This run uses the IHP SG13G2 PDK with a modified .lib file. The gates' delay, capacitance and power values were changed, so the results differ from those of the original IHP SG13G2. The other PDK files (.lef, .gds, wire RC) are unchanged.

[config.mk]
export PLATFORM = ihp-sg13g2
export DESIGN_NAME = mem_stage
export DESIGN_NICKNAME = d
export VERILOG_FILES = /design/src/rtl/mips_pkg.sv /design/src/rtl/mem_wb.sv /design/src/rtl/mem_stage.sv
export SDC_FILE = /design/constraint.sdc
export NUM_CORES = 1
export LEC_CHECK = 0
export BUFFER_PORTS_ARGS = -buffer_cell sg13g2_buf_1
export CORE_AREA = 18 18 188 158
export DETAILED_ROUTE_END_ITERATION = 7
export DIE_AREA = 0 0 206 176
export GPL_TIMING_DRIVEN = 0
export LIB_FILES = /design/modified/sg13g2_stdcell_typ_1p20V_25C.lib
export PLACE_DENSITY = 0.81
export SLEW_MARGIN = 25
export SYNTH_ARGS = -nofsm -noshare
export SYNTH_HDL_FRONTEND = slang
export SYNTH_SLANG_ARGS = --single-unit
[constraint.sdc]
create_clock -name clk -period 2.4 [get_ports clk]
set_input_delay 0.24 -clock clk [delete_from_list [all_inputs] [get_ports clk]]
set_output_delay 0.24 -clock clk [all_outputs]
set_load 0.005 [all_outputs]
[src/rtl/mips_pkg.sv]
// Shared definitions for the MEM pipeline stage.
//   state_e : MEM-stage access FSM states (IDLE, WAIT, ERR)
//   DATA_W, REG_ADDR_W : datapath and register-index widths
//   wb_t    : contents of the MEM/WB pipeline register
package mips_pkg;

  localparam int DATA_W     = 32;
  localparam int REG_ADDR_W = 5;

  typedef enum logic [1:0] {
    ST_IDLE = 2'd0,
    ST_WAIT = 2'd1,
    ST_ERR  = 2'd2
  } state_e;

  typedef struct packed {
    logic [DATA_W-1:0]     rdata;
    logic [DATA_W-1:0]     alu;
    logic [REG_ADDR_W-1:0] rd;
    logic                  mem_to_reg;
    logic                  reg_write;
  } wb_t;

endpackage : mips_pkg

[src/rtl/mem_wb.sv]
// MEM/WB pipeline register.
//   clk, rst       : clock, synchronous active-high reset
//   load           : capture alu/rd/mem_to_reg/reg_write from EX/MEM
//   load_rdata     : with load, also capture the returned load word
//   bubble         : clear reg_write only, every other field holds
//   *_in           : EX/MEM fields and memory read data
//   wb_*           : registered MEM/WB fields
module mem_wb
  import mips_pkg::*;
(
  input  logic                  clk,
  input  logic                  rst,
  input  logic                  load,
  input  logic                  load_rdata,
  input  logic                  bubble,
  input  logic [DATA_W-1:0]     alu_in,
  input  logic [DATA_W-1:0]     rdata_in,
  input  logic [REG_ADDR_W-1:0] rd_in,
  input  logic                  mem_to_reg_in,
  input  logic                  reg_write_in,
  output logic [DATA_W-1:0]     wb_rdata,
  output logic [DATA_W-1:0]     wb_alu,
  output logic [REG_ADDR_W-1:0] wb_rd,
  output logic                  wb_mem_to_reg,
  output logic                  wb_reg_write
);

  wb_t wb_q, wb_d;

  // NOTE: assigning wb_d = wb_q first gives every path a value, so no latch is inferred.
  always_comb begin
    wb_d = wb_q;
    if (bubble) begin
      wb_d.reg_write = 1'b0;
    end else if (load) begin
      wb_d.alu        = alu_in;
      wb_d.rd         = rd_in;
      wb_d.mem_to_reg = mem_to_reg_in;
      wb_d.reg_write  = reg_write_in;
      if (load_rdata) wb_d.rdata = rdata_in;
    end
  end

  // NOTE: sequential state uses non-blocking assignments so all flops update together.
  always_ff @(posedge clk) begin
    if (rst) wb_q <= '0;
    else     wb_q <= wb_d;
  end

  assign wb_rdata      = wb_q.rdata;
  assign wb_alu        = wb_q.alu;
  assign wb_rd         = wb_q.rd;
  assign wb_mem_to_reg = wb_q.mem_to_reg;
  assign wb_reg_write  = wb_q.reg_write;

endmodule : mem_wb

[src/rtl/mem_stage.sv]
// MEM pipeline stage: issues data-memory requests, stalls the pipe until the
// memory acknowledges, flags a sticky bus error on timeout, and feeds MEM/WB.
//   clk, rst                : clock, synchronous active-high reset
//   alu_res, st_data, rd    : EX/MEM address/result, store data, destination
//   mem_read .. reg_write   : EX/MEM control bits (write wins over read)
//   dmem_req/we/addr/wdata  : registered data-memory request
//   dmem_ack, dmem_rdata    : memory completion and load data
//   stall                   : hold EX/MEM and earlier stages
//   wb_*                    : MEM/WB register outputs
//   bus_err                 : sticky, set after TIMEOUT cycles without ack
//   misalign                : one-cycle pulse on a misaligned access
// Build option: define MISALIGN_TRAP_EN to trap accesses with alu_res[1:0]!=0
// (no request, bubble into MEM/WB, no stall). Undefined, the low address bits
// are simply dropped and misalign is tied 0.
module mem_stage
  import mips_pkg::*;
#(
  parameter int TIMEOUT = 15
) (
  input  logic                  clk,
  input  logic                  rst,
  input  logic [DATA_W-1:0]     alu_res,
  input  logic [DATA_W-1:0]     st_data,
  input  logic [REG_ADDR_W-1:0] rd,
  input  logic                  mem_read,
  input  logic                  mem_write,
  input  logic                  mem_to_reg,
  input  logic                  reg_write,
  output logic                  dmem_req,
  output logic                  dmem_we,
  output logic [DATA_W-1:0]     dmem_addr,
  output logic [DATA_W-1:0]     dmem_wdata,
  input  logic                  dmem_ack,
  input  logic [DATA_W-1:0]     dmem_rdata,
  output logic                  stall,
  output logic [DATA_W-1:0]     wb_rdata,
  output logic [DATA_W-1:0]     wb_alu,
  output logic [REG_ADDR_W-1:0] wb_rd,
  output logic                  wb_mem_to_reg,
  output logic                  wb_reg_write,
  output logic                  bus_err,
  output logic                  misalign
);

  localparam logic [7:0] TIMEOUT_CNT = TIMEOUT[7:0];

  state_e            state_q, state_d;
  logic [7:0]        cnt_q, cnt_d, cnt_inc;
  logic              req_q, req_d;
  logic              we_q, we_d;
  logic [DATA_W-1:0] addr_q, addr_d;
  logic [DATA_W-1:0] wdata_q, wdata_d;

  logic access, misalign_hit;
  logic wb_load, wb_load_rdata, wb_bubble;

  assign access  = mem_read | mem_write;
  assign cnt_inc = cnt_q + 8'd1;

`ifdef MISALIGN_TRAP_EN
  assign misalign_hit = access & (|alu_res[1:0]);
`else
  assign misalign_hit = 1'b0;
`endif

  always_comb begin
    state_d       = state_q;
    cnt_d         = cnt_q;
    req_d         = req_q;
    we_d          = we_q;
    addr_d        = addr_q;
    wdata_d       = wdata_q;
    stall         = 1'b0;
    misalign      = 1'b0;
    wb_load       = 1'b0;
    wb_load_rdata = 1'b0;
    wb_bubble     = 1'b0;

    unique case (state_q)
      ST_IDLE: begin
        if (misalign_hit) begin
          misalign  = 1'b1;
          wb_bubble = 1'b1;
        end else if (access) begin
          stall   = 1'b1;
          req_d   = 1'b1;
          we_d    = mem_write;
          addr_d  = {alu_res[DATA_W-1:2], 2'b00};
          wdata_d = st_data;
          cnt_d   = 8'd0;
          state_d = ST_WAIT;
        end else begin
          wb_load = 1'b1;
        end
      end
      ST_WAIT: begin
        if (dmem_ack) begin
          // EX/MEM is still holding the instruction that made the request.
          wb_load       = 1'b1;
          wb_load_rdata = ~we_q;
          req_d         = 1'b0;
          state_d       = ST_IDLE;
        end else begin
          stall = 1'b1;
          cnt_d = cnt_inc;
          if (cnt_inc == TIMEOUT_CNT) begin
            req_d   = 1'b0;
            state_d = ST_ERR;
          end
        end
      end
      ST_ERR: begin
        stall = 1'b1;
      end
      default: begin
        state_d = ST_IDLE;
      end
    endcase

    // A held instruction must never reach write-back more than once.
    if (stall) wb_bubble = 1'b1;
  end

  always_ff @(posedge clk) begin
    if (rst) begin
      state_q <= ST_IDLE;
      cnt_q   <= 8'd0;
      req_q   <= 1'b0;
      we_q    <= 1'b0;
      addr_q  <= '0;
      wdata_q <= '0;
    end else begin
      state_q <= state_d;
      cnt_q   <= cnt_d;
      req_q   <= req_d;
      we_q    <= we_d;
      addr_q  <= addr_d;
      wdata_q <= wdata_d;
    end
  end

  assign dmem_req   = req_q;
  assign dmem_we    = we_q;
  assign dmem_addr  = addr_q;
  assign dmem_wdata = wdata_q;
  assign bus_err    = (state_q == ST_ERR);

  mem_wb u_mem_wb (
    .clk          (clk),
    .rst          (rst),
    .load         (wb_load),
    .load_rdata   (wb_load_rdata),
    .bubble       (wb_bubble),
    .alu_in       (alu_res),
    .rdata_in     (dmem_rdata),
    .rd_in        (rd),
    .mem_to_reg_in(mem_to_reg),
    .reg_write_in (reg_write),
    .wb_rdata     (wb_rdata),
    .wb_alu       (wb_alu),
    .wb_rd        (wb_rd),
    .wb_mem_to_reg(wb_mem_to_reg),
    .wb_reg_write (wb_reg_write)
  );

endmodule : mem_stage

[ihp-sg13g2_excerpts/config.mk]
# Excerpt of ihp-sg13g2/config.mk
# A value set with ?= is a default, which the design's own settings replace.
export DONT_USE_CELLS += \
sg13g2_lgcp_1 \
sg13g2_sighold \
sg13g2_slgcp_1 \
sg13g2_dfrbp_2
export CORE_MARGIN ?= 17.5
export PLACE_DENSITY ?= 0.65
export MIN_ROUTING_LAYER    ?= Metal2
export MAX_ROUTING_LAYER    ?= Metal5
[ihp-sg13g2_excerpts/tech.lef]
# Excerpt of ihp-sg13g2/lef/sg13g2_tech.lef
LAYER Metal1
  TYPE ROUTING ;
  DIRECTION HORIZONTAL ;
  PITCH 0.42 ;
  WIDTH 0.16 ;
END Metal1
LAYER Metal2
  TYPE ROUTING ;
  DIRECTION VERTICAL ;
  PITCH 0.48 ;
  WIDTH 0.20 ;
END Metal2
LAYER Metal3
  TYPE ROUTING ;
  DIRECTION HORIZONTAL ;
  PITCH 0.42 ;
  WIDTH 0.20 ;
END Metal3
LAYER Metal4
  TYPE ROUTING ;
  DIRECTION VERTICAL ;
  PITCH 0.48 ;
  WIDTH 0.20 ;
END Metal4
LAYER Metal5
  TYPE ROUTING ;
  DIRECTION HORIZONTAL ;
  PITCH 0.42 ;
  WIDTH 0.20 ;
END Metal5
# Excerpt of ihp-sg13g2/lef/sg13g2_stdcell.lef
SITE CoreSite
  CLASS CORE ;
  SIZE 0.48 BY 3.78 ;
END CoreSite
[ihp-sg13g2_excerpts/setRC.tcl]
# Excerpt of ihp-sg13g2/setRC.tcl
# Resistance in kohm and capacitance in pF, per um of wire. Final timing uses extracted values instead.
set_layer_rc -layer Metal2 -resistance 2.53519E-03 -capacitance 1.69121E-04
set_layer_rc -layer Metal3 -resistance 1.54329E-03 -capacitance 1.82832E-04
set_layer_rc -layer Metal4 -resistance 6.31424E-04 -capacitance 1.66454E-04
set_layer_rc -layer Metal5 -resistance 6.84051E-04 -capacitance 8.57431E-05
set_wire_rc -signal -resistance 2.07259E-03 -capacitance 1.73072E-04
set_wire_rc -clock -resistance 2.48603E-03 -capacitance 1.44812E-04
[ihp-sg13g2_excerpts/modified/cells.lib]
/* modified .lib: these are not the original PDK's values */
/* Excerpt of the modified library that the flow read. Cells: for some kinds of gate, the type with
   the most total area after synthesis of run 1. Some cells of the worst setup path after synthesis
   of run 1 are included. Some of that path's arcs have their delay table, with only the index
   points near the path's slews and loads. Where several tables fit an arc's edges, the slowest sets
   its delay; tables that set no delay on this path are left out. The other tables are samples, cut
   to their first index points. Other cells, attributes and tables are omitted. */
/* /design/modified/sg13g2_stdcell_typ_1p20V_25C.lib (modified) */
library (sg13g2_stdcell_typ_1p20V_25C) {
  delay_model : table_lookup;
  capacitive_load_unit (1,pf);
  leakage_power_unit : "1pW";
  time_unit : "1ns";
  voltage_unit : "1V";
  input_threshold_pct_fall : 50;
  input_threshold_pct_rise : 50;
  nom_voltage : 1.2;
  output_threshold_pct_fall : 50;
  output_threshold_pct_rise : 50;
  slew_lower_threshold_pct_fall : 20;
  slew_lower_threshold_pct_rise : 20;
  slew_upper_threshold_pct_fall : 80;
  slew_upper_threshold_pct_rise : 80;
  power_lut_template (POWER_7x7ds1) {
    variable_1 : input_transition_time;
    variable_2 : total_output_net_capacitance;
  }
  lu_table_template (TIMING_DELAY_7x7ds1) {
    variable_1 : input_net_transition;
    variable_2 : total_output_net_capacitance;
  }
  power_lut_template (passive_POWER_7x1ds1) {
    variable_1 : input_transition_time;
  }
  cell (sg13g2_a21oi_1) {
    area : 9.072;
    cell_leakage_power : 92.7264;
    pin (Y) {
      direction : "output";
      function : "!((A1*A2)+B1)";
      max_capacitance : 0.3;
      timing () {
        related_pin : "A1";
        timing_sense : negative_unate;
        timing_type : combinational;
        cell_rise (TIMING_DELAY_7x7ds1) {
          index_1 ("0.0186, 0.0966");
          index_2 ("0.001, 0.0234");
          values ( \
            "0.0680198, 0.259119", \
            "0.105339, 0.306185" \
          );
        }
      }
      internal_power () {
        related_pin : "B1";
        rise_power (POWER_7x7ds1) {
          index_1 ("0.0186, 0.0966");
          index_2 ("0.001, 0.0234, 0.039");
          values ( \
            "0.0029985, 0.00359676, 0.00354158", \
            "0.00291902, 0.00326401, 0.00332823" \
          );
        }
      }
    }
    pin (A1) {
      direction : "input";
      capacitance : 0.00328517;
    }
    pin (A2) {
      direction : "input";
      capacitance : 0.00332394;
    }
    pin (B1) {
      direction : "input";
      capacitance : 0.00313734;
    }
  }
  cell (sg13g2_and4_1) {
    area : 14.5152;
    cell_leakage_power : 123.046;
    pin (X) {
      direction : "output";
      function : "(A*B*C*D)";
      max_capacitance : 0.3;
      timing () {
        related_pin : "A";
        timing_sense : positive_unate;
        timing_type : combinational;
        cell_rise (TIMING_DELAY_7x7ds1) {
          index_1 ("0.0186, 0.0966");
          index_2 ("0.001, 0.0234");
          values ( \
            "0.163848, 0.283176", \
            "0.207158, 0.327475" \
          );
        }
      }
    }
    pin (A) {
      direction : "input";
      capacitance : 0.00244086;
    }
    pin (B) {
      direction : "input";
      capacitance : 0.00257066;
    }
    pin (C) {
      direction : "input";
      capacitance : 0.00256593;
    }
    pin (D) {
      direction : "input";
      capacitance : 0.00257412;
    }
  }
  cell (sg13g2_buf_1) {
    area : 7.2576;
    cell_leakage_power : 66.1902;
    pin (X) {
      direction : "output";
      function : "A";
      max_capacitance : 0.3;
    }
    pin (A) {
      direction : "input";
      capacitance : 0.00169754;
    }
  }
  cell (sg13g2_buf_16) {
    area : 45.36;
    pin (X) {
      direction : "output";
      function : "A";
      max_capacitance : 4.8;
      timing () {
        related_pin : "A";
        timing_sense : positive_unate;
        timing_type : combinational;
        cell_rise (TIMING_DELAY_7x7ds1) {
          index_1 ("0.0186, 0.0966, 0.174");
          index_2 ("0.001, 0.3744, 0.624");
          values ( \
            "0.0520517, 0.120846, 0.161823", \
            "0.0870573, 0.156962, 0.197852", \
            "0.109764, 0.181543, 0.222252" \
          );
        }
      }
    }
    pin (A) {
      direction : "input";
      capacitance : 0.0127874;
    }
  }
  cell (sg13g2_dfrbpq_1) {
    area : 48.9888;
    cell_leakage_power : 439.044;
    pin (Q) {
      direction : "output";
      function : "IQ";
      max_capacitance : 0.3;
      timing () {
        related_pin : "CLK";
        timing_sense : non_unate;
        timing_type : rising_edge;
        cell_rise (TIMING_DELAY_7x7ds1) {
          index_1 ("0.0186, 0.0966, 0.174");
          index_2 ("0.001, 0.0234");
          values ( \
            "0.181322, 0.257005", \
            "0.224904, 0.301254", \
            "0.25468, 0.33089" \
          );
        }
      }
    }
    pin (CLK) {
      direction : "input";
      capacitance : 0.00227114;
      internal_power () {
        rise_power (passive_POWER_7x1ds1) {
          index_1 ("0.0186, 0.0966");
          values ( \
            "0.00894791, 0.00863501" \
          );
        }
      }
    }
    pin (D) {
      direction : "input";
      capacitance : 0.00116409;
    }
    pin (RESET_B) {
      direction : "input";
      capacitance : 0.00417106;
    }
    ff (IQ,IQN) {
      clear : "RESET_B'";
      clocked_on : "CLK";
      next_state : "D";
    }
  }
  cell (sg13g2_inv_1) {
    area : 5.4432;
    cell_leakage_power : 42.8422;
    pin (Y) {
      direction : "output";
      function : "!(A)";
      max_capacitance : 0.3;
      timing () {
        related_pin : "A";
        timing_sense : negative_unate;
        timing_type : combinational;
        cell_rise (TIMING_DELAY_7x7ds1) {
          index_1 ("0.0186, 0.0966");
          index_2 ("0.001, 0.0234");
          values ( \
            "0.0337261, 0.139231", \
            "0.0653268, 0.208902" \
          );
        }
      }
    }
    pin (A) {
      direction : "input";
      capacitance : 0.00223661;
    }
  }
  cell (sg13g2_mux2_1) {
    area : 18.144;
    pin (X) {
      direction : "output";
      function : "(!S*A0)+(S*A1)";
      max_capacitance : 0.3;
      timing () {
        related_pin : "S";
        timing_sense : negative_unate;
        timing_type : combinational;
        when : "(A0 * !A1)";
        cell_fall (TIMING_DELAY_7x7ds1) {
          index_1 ("0.0186, 0.0966, 0.174");
          index_2 ("0.001, 0.0234, 0.039");
          values ( \
            "0.206524, 0.304979, 0.358808", \
            "0.256268, 0.354616, 0.408627", \
            "0.287966, 0.386138, 0.440371" \
          );
        }
      }
    }
    pin (A0) {
      direction : "input";
      capacitance : 0.00247469;
    }
    pin (A1) {
      direction : "input";
      capacitance : 0.0025673;
    }
    pin (S) {
      direction : "input";
      capacitance : 0.00449478;
    }
  }
  cell (sg13g2_mux2_2) {
    area : 19.9584;
    cell_leakage_power : 219.597;
    pin (X) {
      direction : "output";
      function : "(!S*A0)+(S*A1)";
      max_capacitance : 0.6;
    }
    pin (A0) {
      direction : "input";
      capacitance : 0.00246715;
    }
    pin (A1) {
      direction : "input";
      capacitance : 0.00255899;
    }
    pin (S) {
      direction : "input";
      capacitance : 0.00448754;
    }
  }
  cell (sg13g2_nand2_1) {
    area : 7.2576;
    cell_leakage_power : 44.6851;
    pin (Y) {
      direction : "output";
      function : "!(A*B)";
      max_capacitance : 0.3;
      internal_power () {
        related_pin : "B";
        rise_power (POWER_7x7ds1) {
          index_1 ("0.0186, 0.0966, 0.174");
          index_2 ("0.001, 0.0234");
          values ( \
            "0.00187979, 0.00202197", \
            "0.00173278, 0.00189078", \
            "0.00184489, 0.00183136" \
          );
        }
      }
    }
    pin (A) {
      direction : "input";
      capacitance : 0.00216445;
    }
    pin (B) {
      direction : "input";
      capacitance : 0.00223359;
    }
  }
  cell (sg13g2_nand4_1) {
    area : 10.8864;
    pin (Y) {
      direction : "output";
      function : "!(A*B*C*D)";
      max_capacitance : 0.3;
      timing () {
        related_pin : "D";
        timing_sense : negative_unate;
        timing_type : combinational;
        cell_fall (TIMING_DELAY_7x7ds1) {
          index_1 ("0.0186, 0.0966, 0.174");
          index_2 ("0.001, 0.0234, 0.039");
          values ( \
            "0.104525, 0.328721, 0.483133", \
            "0.13708, 0.365381, 0.520248", \
            "0.15939, 0.394929, 0.550474" \
          );
        }
      }
    }
    pin (A) {
      direction : "input";
      capacitance : 0.00215327;
    }
    pin (B) {
      direction : "input";
      capacitance : 0.00225775;
    }
    pin (C) {
      direction : "input";
      capacitance : 0.0022718;
    }
    pin (D) {
      direction : "input";
      capacitance : 0.00224951;
    }
  }
  cell (sg13g2_nor3_1) {
    area : 9.072;
    cell_leakage_power : 69.4114;
    pin (Y) {
      direction : "output";
      function : "!(A+B+C)";
      max_capacitance : 0.3;
      timing () {
        related_pin : "B";
        timing_sense : negative_unate;
        timing_type : combinational;
        cell_rise (TIMING_DELAY_7x7ds1) {
          index_1 ("0.174, 0.3294, 0.6408");
          index_2 ("0.001, 0.0234");
          values ( \
            "0.142777, 0.412919", \
            "0.16947, 0.476537", \
            "0.204847, 0.584022" \
          );
        }
      }
    }
    pin (A) {
      direction : "input";
      capacitance : 0.00289054;
    }
    pin (B) {
      direction : "input";
      capacitance : 0.00290137;
    }
    pin (C) {
      direction : "input";
      capacitance : 0.00278281;
    }
  }
  cell (sg13g2_o21ai_1) {
    area : 9.072;
    cell_leakage_power : 65.8528;
    pin (Y) {
      direction : "output";
      function : "!((A1+A2)*B1)";
      max_capacitance : 0.3;
      timing () {
        related_pin : "A1";
        timing_sense : negative_unate;
        timing_type : combinational;
        cell_rise (TIMING_DELAY_7x7ds1) {
          index_1 ("0.0186, 0.0966, 0.174");
          index_2 ("0.001, 0.0234, 0.039");
          values ( \
            "0.0741941, 0.248226, 0.367392", \
            "0.105837, 0.284196, 0.403676", \
            "0.126411, 0.314979, 0.434897" \
          );
        }
      }
    }
    pin (A1) {
      direction : "input";
      capacitance : 0.00276467;
    }
    pin (A2) {
      direction : "input";
      capacitance : 0.00273929;
    }
    pin (B1) {
      direction : "input";
      capacitance : 0.0026319;
    }
  }
  cell (sg13g2_or2_1) {
    area : 9.072;
    cell_leakage_power : 104.554;
    pin (X) {
      direction : "output";
      function : "(A+B)";
      max_capacitance : 0.3;
      timing () {
        related_pin : "A";
        timing_sense : positive_unate;
        timing_type : combinational;
        cell_rise (TIMING_DELAY_7x7ds1) {
          index_1 ("0.0186, 0.0966, 0.174");
          index_2 ("0.001, 0.0234");
          values ( \
            "0.0817317, 0.177394", \
            "0.135619, 0.232041", \
            "0.170371, 0.268053" \
          );
        }
      }
    }
    pin (A) {
      direction : "input";
      capacitance : 0.00237;
    }
    pin (B) {
      direction : "input";
      capacitance : 0.00220524;
    }
  }
  cell (sg13g2_tiehi) {
    area : 7.2576;
    cell_leakage_power : 42.9689;
    pin (L_HI) {
      direction : "output";
      function : "1";
    }
  }
  cell (sg13g2_xnor2_1) {
    area : 14.5152;
    cell_leakage_power : 97.3835;
    pin (Y) {
      direction : "output";
      function : "!(A^B)";
      max_capacitance : 0.3;
      timing () {
        related_pin : "A";
        timing_sense : non_unate;
        timing_type : combinational;
        cell_rise (TIMING_DELAY_7x7ds1) {
          index_1 ("0.0186, 0.0966");
          index_2 ("0.001, 0.0234");
          values ( \
            "0.0756106, 0.259117", \
            "0.113894, 0.30383" \
          );
        }
      }
    }
    pin (A) {
      direction : "input";
      capacitance : 0.00477852;
    }
    pin (B) {
      direction : "input";
      capacitance : 0.00432506;
    }
  }
}
(results with the modified .lib)
# After elaboration in Yosys (flattened, before gate mapping)
# Cells that the tools add are included.
dict set report totals {
  reg_bits 145
  input_bits 108
  word_cells 51
}
dict set report op_classes {
  n_addsub 1
  eq_ne 6
  muxes 20
  n_bitwise 4
  n_reduce_logical 9
}
# operator n
set ops {}
lappend ops {{$mux 8} 2}
lappend ops {{$pmux 8 s2} 1}
lappend ops {{$reduce_and 3->1} 4}
lappend ops {{$mux 1} 10}
lappend ops {{$add 8x1->8 const B} 1}
lappend ops {{$eq 8x4->1 const B} 1}
lappend ops {{$mux 2} 3}
lappend ops {{$pmux 2 s3} 1}
lappend ops {{$ne 2x2->1 const B} 2}
lappend ops {{$pmux 1 s2} 2}
lappend ops {{$reduce_and 2->1} 2}
lappend ops {{$ne 3x3->1 const B} 1}
lappend ops {{$not 1->1} 3}
lappend ops {{$pmux 1 s3} 1}
lappend ops {{$eq 2x1->1 const B} 1}
lappend ops {{$eq 2x2->1 const B} 1}
lappend ops {{$logic_not 2->1} 1}
lappend ops {{$reduce_bool 2->1} 1}
lappend ops {{$reduce_or 2->1} 1}
lappend ops {{$or 1x1->1} 1}

# Longest topological paths before layout
# Gate-level depths: netlist of run 1.
dict set report logic_depth {
  word_depth 6
  ltp_mapped 9
}

# By module
# From an unflattened synthesis of run 1, not the netlist that was laid out.
dict set report hier_totals {
  hier_cells 675
  area_unflattened_um2 11717.3
}
# module instances cells_per_inst area_per_inst_um2
set by_module_without_submodules {}
lappend by_module_without_submodules {mem_stage 1 359 5951.2}
lappend by_module_without_submodules {mem_wb 1 316 5766.2}

# Worst setup path before layout of run 1
# No wires, ideal clock.
dict set report synth_path {
  path_type {reg-to-reg}
  from {reg cnt_q[1]}
  to {reg cnt_q[7]}
  setup_ps 154
  t_arrival_ps 1052
  t_required_ps 2246
  path_slack_ps 1194
  stages_incl_launch_ff 6
  synth_period_minus_slack_ps 1206
  path_cell_list {dfrbpq_1 buf_16 nand4_1 nor3_1 mux2_1 a21oi_1}
}
dict set report synth_via {
  elab_chain_cells 3
}
# item line_no
set synth_lines {}
lappend synth_lines {{from (decl)} mem_stage.sv:48} ;# logic [7:0] cnt_q, cnt_d, cnt_inc;
lappend synth_lines {{from (signal assigned)} mem_stage.sv:134} ;# cnt_q <= cnt_d;
lappend synth_lines {{$add 8x1->8} mem_stage.sv:58} ;# assign cnt_inc = cnt_q + 8'd1;
lappend synth_lines {{$mux 8} mem_stage.sv:97} ;# if (dmem_ack) begin
lappend synth_lines {{$pmux 8 s2} mem_stage.sv:79} ;# unique case (state_q)
# Every way passes these cells. The select of a mux whose other input is x is not followed.
# A chain may end at the register's enable or synchronous reset.

# Final worst setup path of run 1
dict set report layout_path {
  from {reg state_q[0]}
  to {reg u_mem_wb.wb_q (netlist bit u_mem_wb.wb_alu[14])}
}
dict set report layout_via {
  elab_chain_cells 5
  elab_cells_between_ends 8
  cone_classes {eq/ne: 2; mux: 3; bitwise: 1; reduce/logical: 2}
}
# item line_no
set layout_lines {}
lappend layout_lines {{from (decl)} mem_stage.sv:47} ;# state_e state_q, state_d;
lappend layout_lines {{from (signal assigned)} mem_stage.sv:133} ;# state_q <= state_d;
lappend layout_lines {{$eq 2x2->1, or another cell as far along} mem_stage.sv:79}
lappend layout_lines {{$pmux 1 s3} mem_stage.sv:79}
lappend layout_lines {{$mux 1} mem_stage.sv:121} ;# if (stall) wb_bubble = 1'b1;
lappend layout_lines {{$not 1->1 (no line)} n/a}
lappend layout_lines {{$reduce_and 2->1 (no line) *} n/a}
lappend layout_lines {{to (signal assigned)} mem_wb.sv:47} ;# else wb_q <= wb_d;
lappend layout_lines {{to (decl)} mem_wb.sv:28} ;# wb_t wb_q, wb_d;
# Mark *: on every way between the ends. The rest lies on a longest branch, timed or not.

# Use of the excerpt's cells after synthesis of run 1
# lib_cell n total_area_um2
set synth_cell_usage {}
lappend synth_cell_usage {dfrbpq_1 145 7103.4}
lappend synth_cell_usage {nand2_1 272 1974.1}
lappend synth_cell_usage {a21oi_1 139 1261.0}
lappend synth_cell_usage {buf_1 36 261.3}
lappend synth_cell_usage {o21ai_1 9 81.6}
lappend synth_cell_usage {nor3_1 7 63.5}
lappend synth_cell_usage {buf_16 1 45.4}
lappend synth_cell_usage {nand4_1 3 32.7}
lappend synth_cell_usage {inv_1 4 21.8}
lappend synth_cell_usage {mux2_2 1 20.0}
lappend synth_cell_usage {mux2_1 1 18.1}
lappend synth_cell_usage {or2_1 2 18.1}
lappend synth_cell_usage {and4_1 1 14.5}
lappend synth_cell_usage {xnor2_1 1 14.5}
lappend synth_cell_usage {tiehi 1 7.3}
lappend synth_cell_usage {{other types (21)} 58 705.7}
lappend synth_cell_usage {{all cells} 681 11642.9}

# Cell delays on the worst setup path before layout of run 1
# No wires, ideal clock.
dict set report synth_path_start {
  path_type {reg-to-reg}
  launch_clk_at_ns 0.0000
}
# lib_cell pins edge_in_out input_slew_ns fanout output_load_pF arc_delay_ns t_out_ns
set synth_path_arcs {}
lappend synth_path_arcs {dfrbpq_1 {CLK -> Q} {rise -> rise} 0.0000 1 0.0130 0.2114 0.2114}
lappend synth_path_arcs {buf_16 {A -> X} {rise -> rise} 0.0733 6 0.0172 0.0796 0.2910}
lappend synth_path_arcs {nand4_1 {D -> Y} {rise -> fall} 0.0195 3 0.0103 0.1980 0.4891}
lappend synth_path_arcs {nor3_1 {B -> Y} {fall -> rise} 0.1924 1 0.0045 0.1893 0.6783}
lappend synth_path_arcs {mux2_1 {S -> X} {rise -> fall} 0.1456 1 0.0033 0.2865 0.9648}
lappend synth_path_arcs {a21oi_1 {A1 -> Y} {fall -> rise} 0.0554 1 0.0012 0.0870 1.0518}
dict set report synth_capture {
  t_arrival_ns 1.0518
  t_required_ns 2.2458
  path_slack_ns 1.1940
}

(results with the modified .lib)
==> qor.txt, run 1 <==
Avg WL per Cell = 24.83 µm
Reg clk slew, reported paths = 0.02 ns
worst clock skew = 0.004824 ns
syn avg cell area = 17.10 µm²
slew margin rel. = 0.8981
Slew Limit Fails = 0
Max stage delay on crit path = 0.26 ns
Yosys top cell by area = dfrbpq_1
Cells after DPL = 1,115
DRC = 0
buffers added on ports = 242
drt initial violations = 314
total grt overflow = 0
failing checks = max-fanout violations
fin crit share = 0.7411
H-Tree Depth = 5
first-pass GRT wire length = 44,320 µm
TritonCTS Sinks = 145
YS warnings = 1
top cell type's share of synthesized area = 0.6101
top-count cell post-synth = nand2_1
RSZ-0062 raised after global routing = false
register area share after synthesis = 0.6101
routed vias = 5,971
r2r worst-path depth = 11
Hold Path Origin = dmem_rdata[29]
Final Setup Violations = 0
Yosys reg bits = 145
initial antenna violation count = 0
die area = 0.03626 mm²
critical path class = register to register
maximum clock insertion buffer count = 3
Final ANT Viol Nets = 0
Seq. cell area = 0.007103 mm²
gate count after technology mapping = 681
worst path required time = 2.53 ns
total iterations of the first detailed-routing run = 5
routability congestion estimate = 0.5436
Critical Path AT = 1.91 ns
worst skew pair latency = 0.30 ns
max-capacitance violation count = 0
setup tns final = 0 ns
CORE AREA = 0.02306 mm²
FP Rows = 36
die width = 206 µm
Synth top cells by count = 272 x nand2_1, 145 x dfrbpq_1, 139 x a21oi_1
# IOs = 248
synthesized area = 0.01164 mm²
die height = 176 µm
reg-to-reg startpoint = state_q[0]
worst path cell trace = buf_8 -> nor2b_1 -> buf_8 -> buf_1 -> a22oi_1 -> buf_2 -> buf_1 -> buf_8 -> buf_1 -> nand2_1 -> a21oi_1
Hold Path Depth = 3
max-fanout violation count = 1
Max Freq = 562.2 MHz
Final Non-Filler Cells = 1,179
TritonCTS clock tree = done
share of cells above drive strength 1 = 0.06446
Leak = 377.7 nW
Hold WC Path Type = input port to register
multi-input logic area = 0.003850 mm²
# diodes = 0
largest net degree at the start of global routing = 17
cts hold-fix bufs = 0
vias per cell = 5.064
Crit Path Max Fanout = 8
Num CTS Buffers = 49
Synth area leaders = dfrbpq_1 61%, nand2_1 17%, a21oi_1 11%
final hold vios = 0
worst ir drop on vdd = 0.004920 V
crit path capture type = register
Total Routing Usage GR = 0.1074
clock root buffer = buf_8
Worst Tran Pin Value = 0.2555 ns
Area Overhead vs Synth = 40.67%
buffer count from post-CTS setup fixing = 0
# fillers = 1,083
DP Wirelength = 23,420 µm
net count reported at finish = 1,274
most common flop cell mapped by yosys = dfrbpq_1
CTS resizes = 0
Power Dens Cells = 348.3 mW/mm²
Initial Util = 0.5050
final wirelength = 29,280 µm
number of global-route vias before repair = 6,250
CP max-delay cell = a22oi_1
Synth cell types = 36
Critical Path Start Type = register
Tmin final = 1.779 ns
Tap Cells = 0
CP Launch Point = state_q[0]
status = finished, violations left
==> cells in the final DEF, fill, tap and decap left out, types with 3 or more instances in the layout <==
master / synthesis / layout
buf_1: 36 / 324
nand2_1: 272 / 272
dfrbpq_1: 145 / 145
tiehi: 1 / 145
a21oi_1: 139 / 139
buf_8: 6 / 39
inv_1: 4 / 19
buf_16: 1 / 17
o21ai_1: 9 / 9
buf_4: 8 / 8
nor2_1: 8 / 8
buf_2: 7 / 7
nor3_1: 7 / 7
a22oi_1: 4 / 4
nand3b_1: 4 / 4
nand3_1: 4 / 4
nand2b_1: 3 / 3
nand4_1: 3 / 3
tielo: 1 / 3
==> metal layers <==
metal / routed length (µm) / part of all wire / track usage / vias up
Metal4: 506 / 0.017 / 0 / 2
Metal5: 14 / 0.00048 / 0 / -
Metal2: 15490 / 0.53 / 0.2641 / 2700
Metal3: 13260 / 0.45 / 0.1751 / 99
Metal1: - / - / - / 3170
==> worst max-delay path: cells and delay by family (launching register included) <==
family / cells / cell delay, ns
buffers and inverters: 7 / 0.83
AOI/OAI and AO/OA: 2 / 0.39
DFF: 1 / 0.20
and+or+nand+nor: 2 / 0.20
==> through the flow <==
step	area [µm²]	power, mW	hold WS (ns)	utilization	worst slack (ns)
after detailed placement	14790	3.305	0.3553	0.6416	0.6426
final	16380	5.705	0.1441	0.7103	0.6213
after CTS	16380	5.719	0.1269	0.7103	0.6374
after global routing	16380	5.917	0.1280	0.7103	0.4744
after floorplan	12700	3.078	0.3437	-	1.194
after global placement	14460	3.263	0.3530	0.6271	0.9889
==> logic make-up (layout without fill, tap and decap cells) <==
kind of cell,count (synthesis),after routing,share of synthesized area
flip-flops,145,145,0.6101
XOR/XNOR,2,2,0.002493
AND/OR/NAND/NOR,314,314,0.2059
other,2,148,0.001247
AO/OA/AOI/OAI,152,152,0.1190
buffers and inverters,64,416,0.05797
multiplexers,2,2,0.003273
==> path summary, 6_finish.rpt <==
check                     endpoint  slack [ns]
max            u_mem_wb.wb_alu[14]        0.62
min          u_mem_wb.wb_rdata[29]        0.14
max reg2reg    u_mem_wb.wb_alu[14]        0.62
min reg2reg         dmem_wdata[18]        0.36
==> power by group <==
| part | internal [mW] | switching (mW) | total [mW] |
|---|---|---|---|
| clock | 1.68 | 0.734 | 2.41 |
| combinational | 0.173 | 0.283 | 0.456 |
| sequential | 2.80 | 0.0373 | 2.84 |
| total | 4.65 | 1.05 | 5.71 |
==> area by class of cell <==
cell class,instances,share of cell area
plain buffers,59,0.03922
clock inverters,15,0.004985
inverters,5,0.001994
multi-input cells,470,0.2351
clock buffers,49,0.09184
tie cells,148,0.06558
flip-flops and latches,145,0.4337
repair buffers,288,0.1276
(Power assumes the default switching activity.)
==> run 2, diff against run 1 <==
--- a/config.mk
+++ b/config.mk
@@ -6,12 +6,12 @@
 export NUM_CORES = 1
 export LEC_CHECK = 0
 export BUFFER_PORTS_ARGS = -buffer_cell sg13g2_buf_1
-export CORE_AREA = 18 18 188 158
+export CORE_AREA = 18 18 197 165
 export DETAILED_ROUTE_END_ITERATION = 7
-export DIE_AREA = 0 0 206 176
+export DIE_AREA = 0 0 215 183
 export GPL_TIMING_DRIVEN = 0
 export LIB_FILES = /design/modified/sg13g2_stdcell_typ_1p20V_25C.lib
-export PLACE_DENSITY = 0.81
+export PLACE_DENSITY = 0.78
 export SLEW_MARGIN = 25
 export SYNTH_ARGS = -nofsm -noshare
 export SYNTH_HDL_FRONTEND = slang
==> constraint.sdc (replaced) <==
create_clock -name clk -period 1.63 [get_ports clk]
set_input_delay 0.163 -clock clk [delete_from_list [all_inputs] [get_ports clk]]
set_output_delay 0.163 -clock clk [all_outputs]
set_load 0.005 [all_outputs]
(results with the modified .lib)
==> run 2 against run 1 <==
Net effect:
- the run still ends with max-fanout violations unresolved
- core utilization is 6.7 points lower
- design area increased by 0.68%
- clock skew grew 0.0031 ns
- critical endpoint unchanged
- highest routed layer unchanged
==> qor.txt, run 2 (synthesized netlist as in run 1, its figures left out) <==
max-capacitance violation count = 0
uppermost layer routed = Metal5
number of global-route vias before repair = 6,119
Initial Util = 0.4539
routability congestion estimate = 0.5501
Critical Path AT = 1.68 ns
NetSw = 1.539 mW
share of cells above drive strength 1 = 0.07751
Crit Path Max Fanout = 8
Max Freq = 651.1 MHz
Seq. cell area = 0.007103 mm²
Metal3 routed WL = 13,530 µm
Hold WC Path Type = input port to register
Final Setup Violations = 0
FP Rows = 38
# IOs = 248
Critical Path Start Type = register
Tap Cells = 0
worst clock skew = 0.007904 ns
Pwr Total = 8.401 mW
# fillers = 1,303
critical path class = register to register
wl on Metal2 = 14,780 µm
cts hold-fix bufs = 0
buffers added on ports = 242
fin crit share = 0.9422
clock root buffer = buf_8
total grt overflow = 0
final wirelength = 29,080 µm
RSZ-0062 raised after global routing = false
drt initial violations = 273
vias per cell = 5.036
Comb pwr share = 0.081
routed vias = 5,978
routed length on Metal4 = 762 µm
Worst Tran Pin Value = 0.2536 ns
net count reported at finish = 1,282
commonest non-fill, non-tap cell in the layout = buf_1
commonest cells after routing, fill and taps aside = 320 x buf_1, 271 x nand2_1, 145 x dfrbpq_1, 145 x tiehi, 136 x a21oi_1
CORE AREA = 0.02565 mm²
max-fanout violation count = 1
Net Sw Frac = 0.1831
largest net degree at the start of global routing = 17
Internal Dissipation = 6.862 mW
initial antenna violation count = 0
DP Wirelength = 23,500 µm
r2r worst-path depth = 12
Area Overhead vs Synth = 41.62%
Final ANT Viol Nets = 0
failing checks = max-fanout violations
Avg WL per Cell = 24.50 µm
crit path capture type = register
Flop pwr share = 0.497
Layout Utilization = 0.6429
Fin Hold WS = 0.05620 ns
die width = 215 µm
slew margin rel. = 0.8989
status = finished, violations left
worst path required time = 1.77 ns
# diodes = 0
worst ir drop on vdd = 0.02174 V
die height = 183 µm
Tmin final = 1.536 ns
Leak = 488.1 nW
total iterations of the first detailed-routing run = 4
Num CTS Buffers = 49
Slew Limit Fails = 0
TritonCTS Sinks = 145
multi-input logic area = 0.003870 mm²
first-pass GRT wire length = 43,420 µm
DRC = 0
final hold vios = 0
Hold Path Depth = 3
H-Tree Depth = 5
Total Routing Usage GR = 0.09718
Power Dens Cells = 509.5 mW/mm²
maximum clock insertion buffer count = 3
TritonCTS clock tree = done
worst skew pair latency = 0.31 ns
Reg clk slew, reported paths = 0.02 ns
die area = 0.03935 mm²
Clk pwr share = 0.422
[run 2: changes by cell type in the layout (fill, tap and decap cells not counted), sizes merged]
cell,before,now
buf,395,403
[run 2: final timing paths]
check	start	end	slack, ns
setup / recovery	state_q[0]	u_mem_wb.wb_alu[14]	0.09
hold / removal	alu_res[0]	u_mem_wb.wb_alu[0]	0.06
setup reg to reg	state_q[0]	u_mem_wb.wb_alu[14]	0.09
hold reg to reg	u_mem_wb.wb_mem_to_reg	u_mem_wb.wb_mem_to_reg	0.36
[run 2: area by class of cell]
cell class              count  area share
plain buffers              59     0.03917
clock buffers              49     0.09122
clock inverters            15    0.004952
inverters                   5    0.001981
multi-input cells         470      0.2347
flip-flops and latches    145      0.4308
tie cells                 148     0.06514
repair buffers            296      0.1320
[run 2: power by group through the flow]
stage               Sequential, mW  Clock (mW)  Combinational [mW]
finish                        4.18        3.55               0.679
detailed placement            4.20           0               0.662
global placement              4.19           0               0.614
global route                  4.19        3.76               0.772
floorplan                     4.20           0               0.328
CTS                           4.18        3.58               0.673
[run 2: stage by stage]
stage | area, µm² | instances | TNS, ns | worst slack [ns]
after floorplan | 12700 | 827 | 0 | 0.4240
after global placement | 14460 | 1069 | 0 | 0.2663
after detailed placement | 14790 | 1115 | -2.112 | -0.2202
after CTS | 16400 | 1181 | 0 | 0.01026
after global routing | 16490 | 1187 | 0 | 0.004015
final | 16490 | 1187 | 0 | 0.09418
[run 2: layer usage]
metal,GRT usage,up-vias
Metal2,0.2307,2685
Metal3,0.1617,102
Metal5,0,-
Metal4,0.003004,2
Metal1,-,3189
[run 2: what timing repair did]
action,CTS,global route
setup buffers,2,6
endpoints found under the hold margin,0,0
resized for setup,5,12
cloned,0,0
setup endpoints to repair,22,51
pin swaps,2,2
[run 2: worst max-delay path, stage by stage, from the launching register on]
cell      delay (ns)
dfrbpq_1        0.20
buf_8           0.07
nor2b_1         0.09
buf_8           0.07
buf_2           0.09
a22oi_1         0.12
buf_2           0.11
buf_2           0.08
buf_2           0.11
buf_8           0.09
buf_2           0.11
nand2_1         0.11
a21oi_2         0.12
==> run 3, diff against run 2 <==
--- a/config.mk
+++ b/config.mk
@@ -6,13 +6,14 @@
 export NUM_CORES = 1
 export LEC_CHECK = 0
 export BUFFER_PORTS_ARGS = -buffer_cell sg13g2_buf_1
-export CORE_AREA = 18 18 197 165
+export CORE_AREA = 18 18 198 165
 export DETAILED_ROUTE_END_ITERATION = 7
-export DIE_AREA = 0 0 215 183
+export DIE_AREA = 0 0 216 183
 export GPL_TIMING_DRIVEN = 0
 export LIB_FILES = /design/modified/sg13g2_stdcell_typ_1p20V_25C.lib
-export PLACE_DENSITY = 0.78
+export PLACE_DENSITY = 0.77
 export SLEW_MARGIN = 25
 export SYNTH_ARGS = -nofsm -noshare
 export SYNTH_HDL_FRONTEND = slang
+export SYNTH_HIERARCHICAL = 1
 export SYNTH_SLANG_ARGS = --single-unit
(results with the modified .lib)
==> run 3 against run 2 <==
Net effect:
- the flow still finishes with violations (max-fanout violations)
- via count increased by 2.1%
- worst hold slack improved by 0.0037 ns
- maximum frequency decreased by 2.3%
- die area increased by 0.47%
- sequential cell count unchanged
- non-clock buffer count unchanged
==> qor.txt, run 3 <==
Tap Cells = 0
Avg WL per Cell = 26.20 µm
GR peak layer = Metal2
largest net degree at the start of global routing = 17
grt Metal4 use = 0.001805
H-Tree Depth = 5
TritonCTS Sinks = 145
Max stage delay on crit path = 0.22 ns
# diodes = 0
Slew Limit Fails = 0
Final Instance Area = 0.01704 mm²
CP max-delay cell = dfrbpq_2
Initial Util = 0.4544
YS warnings = 4
Yosys reg bits = 145
initial antenna violation count = 0
clock root buffer = buf_8
die height = 183 µm
final wirelength = 31,050 µm
status = finished, violations left
mux cell area share after synthesis = 0.001703
share of cells above drive strength 1 = 0.1207
DP Wirelength = 24,620 µm
max-fanout violation count = 1
die area = 0.03953 mm²
vias per cell = 5.153
failing checks = max-fanout violations
register area share after synthesis = 0.6062
Metal2 Track Usage GR = 0.2585
drt initial violations = 265
gate count after technology mapping = 675
Final ANT Viol Nets = 0
Power Dens Cells = 499.0 mW/mm²
setup ws final = 0.05842 ns
Synth area leaders = dfrbpq_1 61%, nand2_1 15%, a21oi_1 11%
Yosys top cell by area = dfrbpq_1
Critical Path Start Type = register
area post-placement = 0.01487 mm²
buffers added on ports = 243
Fin Hold WS = 0.05985 ns
compound-cell area share of the yosys netlist = 0.1158
Tmin final = 1.572 ns
Layout Utilization = 0.6609
maximum clock insertion buffer count = 3
Worst Tran Pin Value = 0.3694 ns
die width = 216 µm
syn avg cell area = 17.36 µm²
Critical Path AT = 1.72 ns
worst path required time = 1.78 ns
total iterations of the first detailed-routing run = 4
top-count cell post-synth = nand2_1
most used cell, CP = buf_8
commonest non-fill, non-tap cell in the layout = buf_1
slew margin rel. = 0.8527
most common flop cell mapped by yosys = dfrbpq_1
net count reported at finish = 1,280
RSZ-0062 raised after global routing = true
setup tns final = 0 ns
Setup WS pre-CTS = -0.7499 ns
worst skew pair latency = 0.31 ns
DRC = 0
GR Util Metal3 = 0.1627
Max Freq = 636.3 MHz
Reg clk slew, reported paths = 0.02 ns
worst clock skew = 0.006733 ns
max-capacitance violation count = 0
critical path class = register to register
Simple-Gate Fraction of Synth Area = 0.2095
main combinational cell family by area after synthesis = simple AND/OR/NAND/NOR gates
routed vias = 6,106
Synth top cells by count = 243 x nand2_1, 145 x dfrbpq_1, 139 x a21oi_1
fin crit share = 0.9642
Synth cell types = 30
number of global-route vias before repair = 6,369
Area Overhead vs Synth = 45.43%
FP Rows = 38
first-pass GRT wire length = 46,090 µm
total grt overflow = 0
commonest cells after routing, fill and taps aside = 314 x buf_1, 216 x nand2_1, 145 x tiehi, 143 x dfrbpq_1, 121 x a21oi_1
# IOs = 248
Crit Path Max Fanout = 8
top cell type's share of synthesized area = 0.6062
XOR/XNOR share of the synthesized area = 0.002478
Num CTS Buffers = 49
final hold vios = 0
Final Setup Violations = 0
worst ir drop on vdd = 0.006123 V
crit path capture type = register
TritonCTS clock tree = done
Hold WC Path Type = input port to register
Leak = 474.0 nW
synthesized area = 0.01172 mm²
routability congestion estimate = 0.5689
worst path cell trace = nor2b_2 -> buf_8 -> a22oi_1 -> nand2_2 -> nand2b_2 -> buf_8 -> buf_8 -> buf_4 -> buf_8 -> nand2_1 -> a21oi_2
Total Routing Usage GR = 0.1028
CORE AREA = 0.02579 mm²
-- run 3: metal layers --
metal | part of all wire | vias up | routed length (µm)
Metal4 | 0.027 | 4 | 830
Metal2 | 0.53 | 2764 | 16600
Metal1 | - | 3205 | -
Metal5 | 0.00048 | - | 15
Metal3 | 0.44 | 133 | 13600
-- run 3: what timing repair did --
item                                    CTS  global route
resized for setup                        23            76
hold buffers                              0             0
pin swaps                                 5            26
setup buffers                             3             8
endpoints found under the setup margin   95            79
cloned                                    0             0
-- run 3: stage by stage --
step | power [mW] | cells
2_1_floorplan | 4.532 | 820
3_3_place_gp | 4.797 | 1063
3_5_place_dp | 4.861 | 1110
4_1_cts | 8.446 | 1177
5_1_grt | 8.811 | 1185
6_report | 8.504 | 1185
-- run 3: power breakdown --
| part | internal, mW | total, mW | switching [mW] |
|---|---|---|---|
| Clock | 2.47 | 3.57 | 1.10 |
| Combinational | 0.340 | 0.782 | 0.442 |
| Sequential | 4.10 | 4.15 | 0.0520 |
| Total | 6.91 | 8.50 | 1.59 |
-- run 3: worst paths after layout --
kind                                             from                     to  slack [ns]  cells past startpoint
worst max-delay path                       state_q[0]    u_mem_wb/wb_alu[29]        0.06                     11
worst min-delay path                      st_data[14]         dmem_wdata[14]        0.06                      3
worst max register to register             state_q[0]    u_mem_wb/wb_alu[29]        0.06                     11
worst min register to register  u_mem_wb/wb_rdata[17]  u_mem_wb/wb_rdata[17]        0.36                      2
-- run 3: final cells by class --
type / count / area [µm²]
buffer: 54 / 713.1
clock buffer: 49 / 1504
clock inverter: 15 / 81.65
fill: 1301 / 8745
inverter: 6 / 32.66
multi-input combinational: 467 / 4066
sequential: 145 / 7107
tie: 148 / 1074
timing repair buffer: 301 / 2462
-- run 3: worst max-delay path, delay by kind of cell (launching register included) --
family	cells	cell delay [ns]
AO/OA/AOI/OAI	2	0.28
buffers and inverters	5	0.39
flip-flops	1	0.22
AND/OR/NAND/NOR	4	0.52
-- run 3: logic make-up after synthesis --
| group | after synthesis |
|---|---|
| and+or+nand+nor | 316 |
| AOI/OAI and AO/OA | 148 |
| DFF | 145 |
| buffers and inverters | 60 |
| other | 3 |
| xor gates and xnor gates | 2 |
| muxes | 1 |
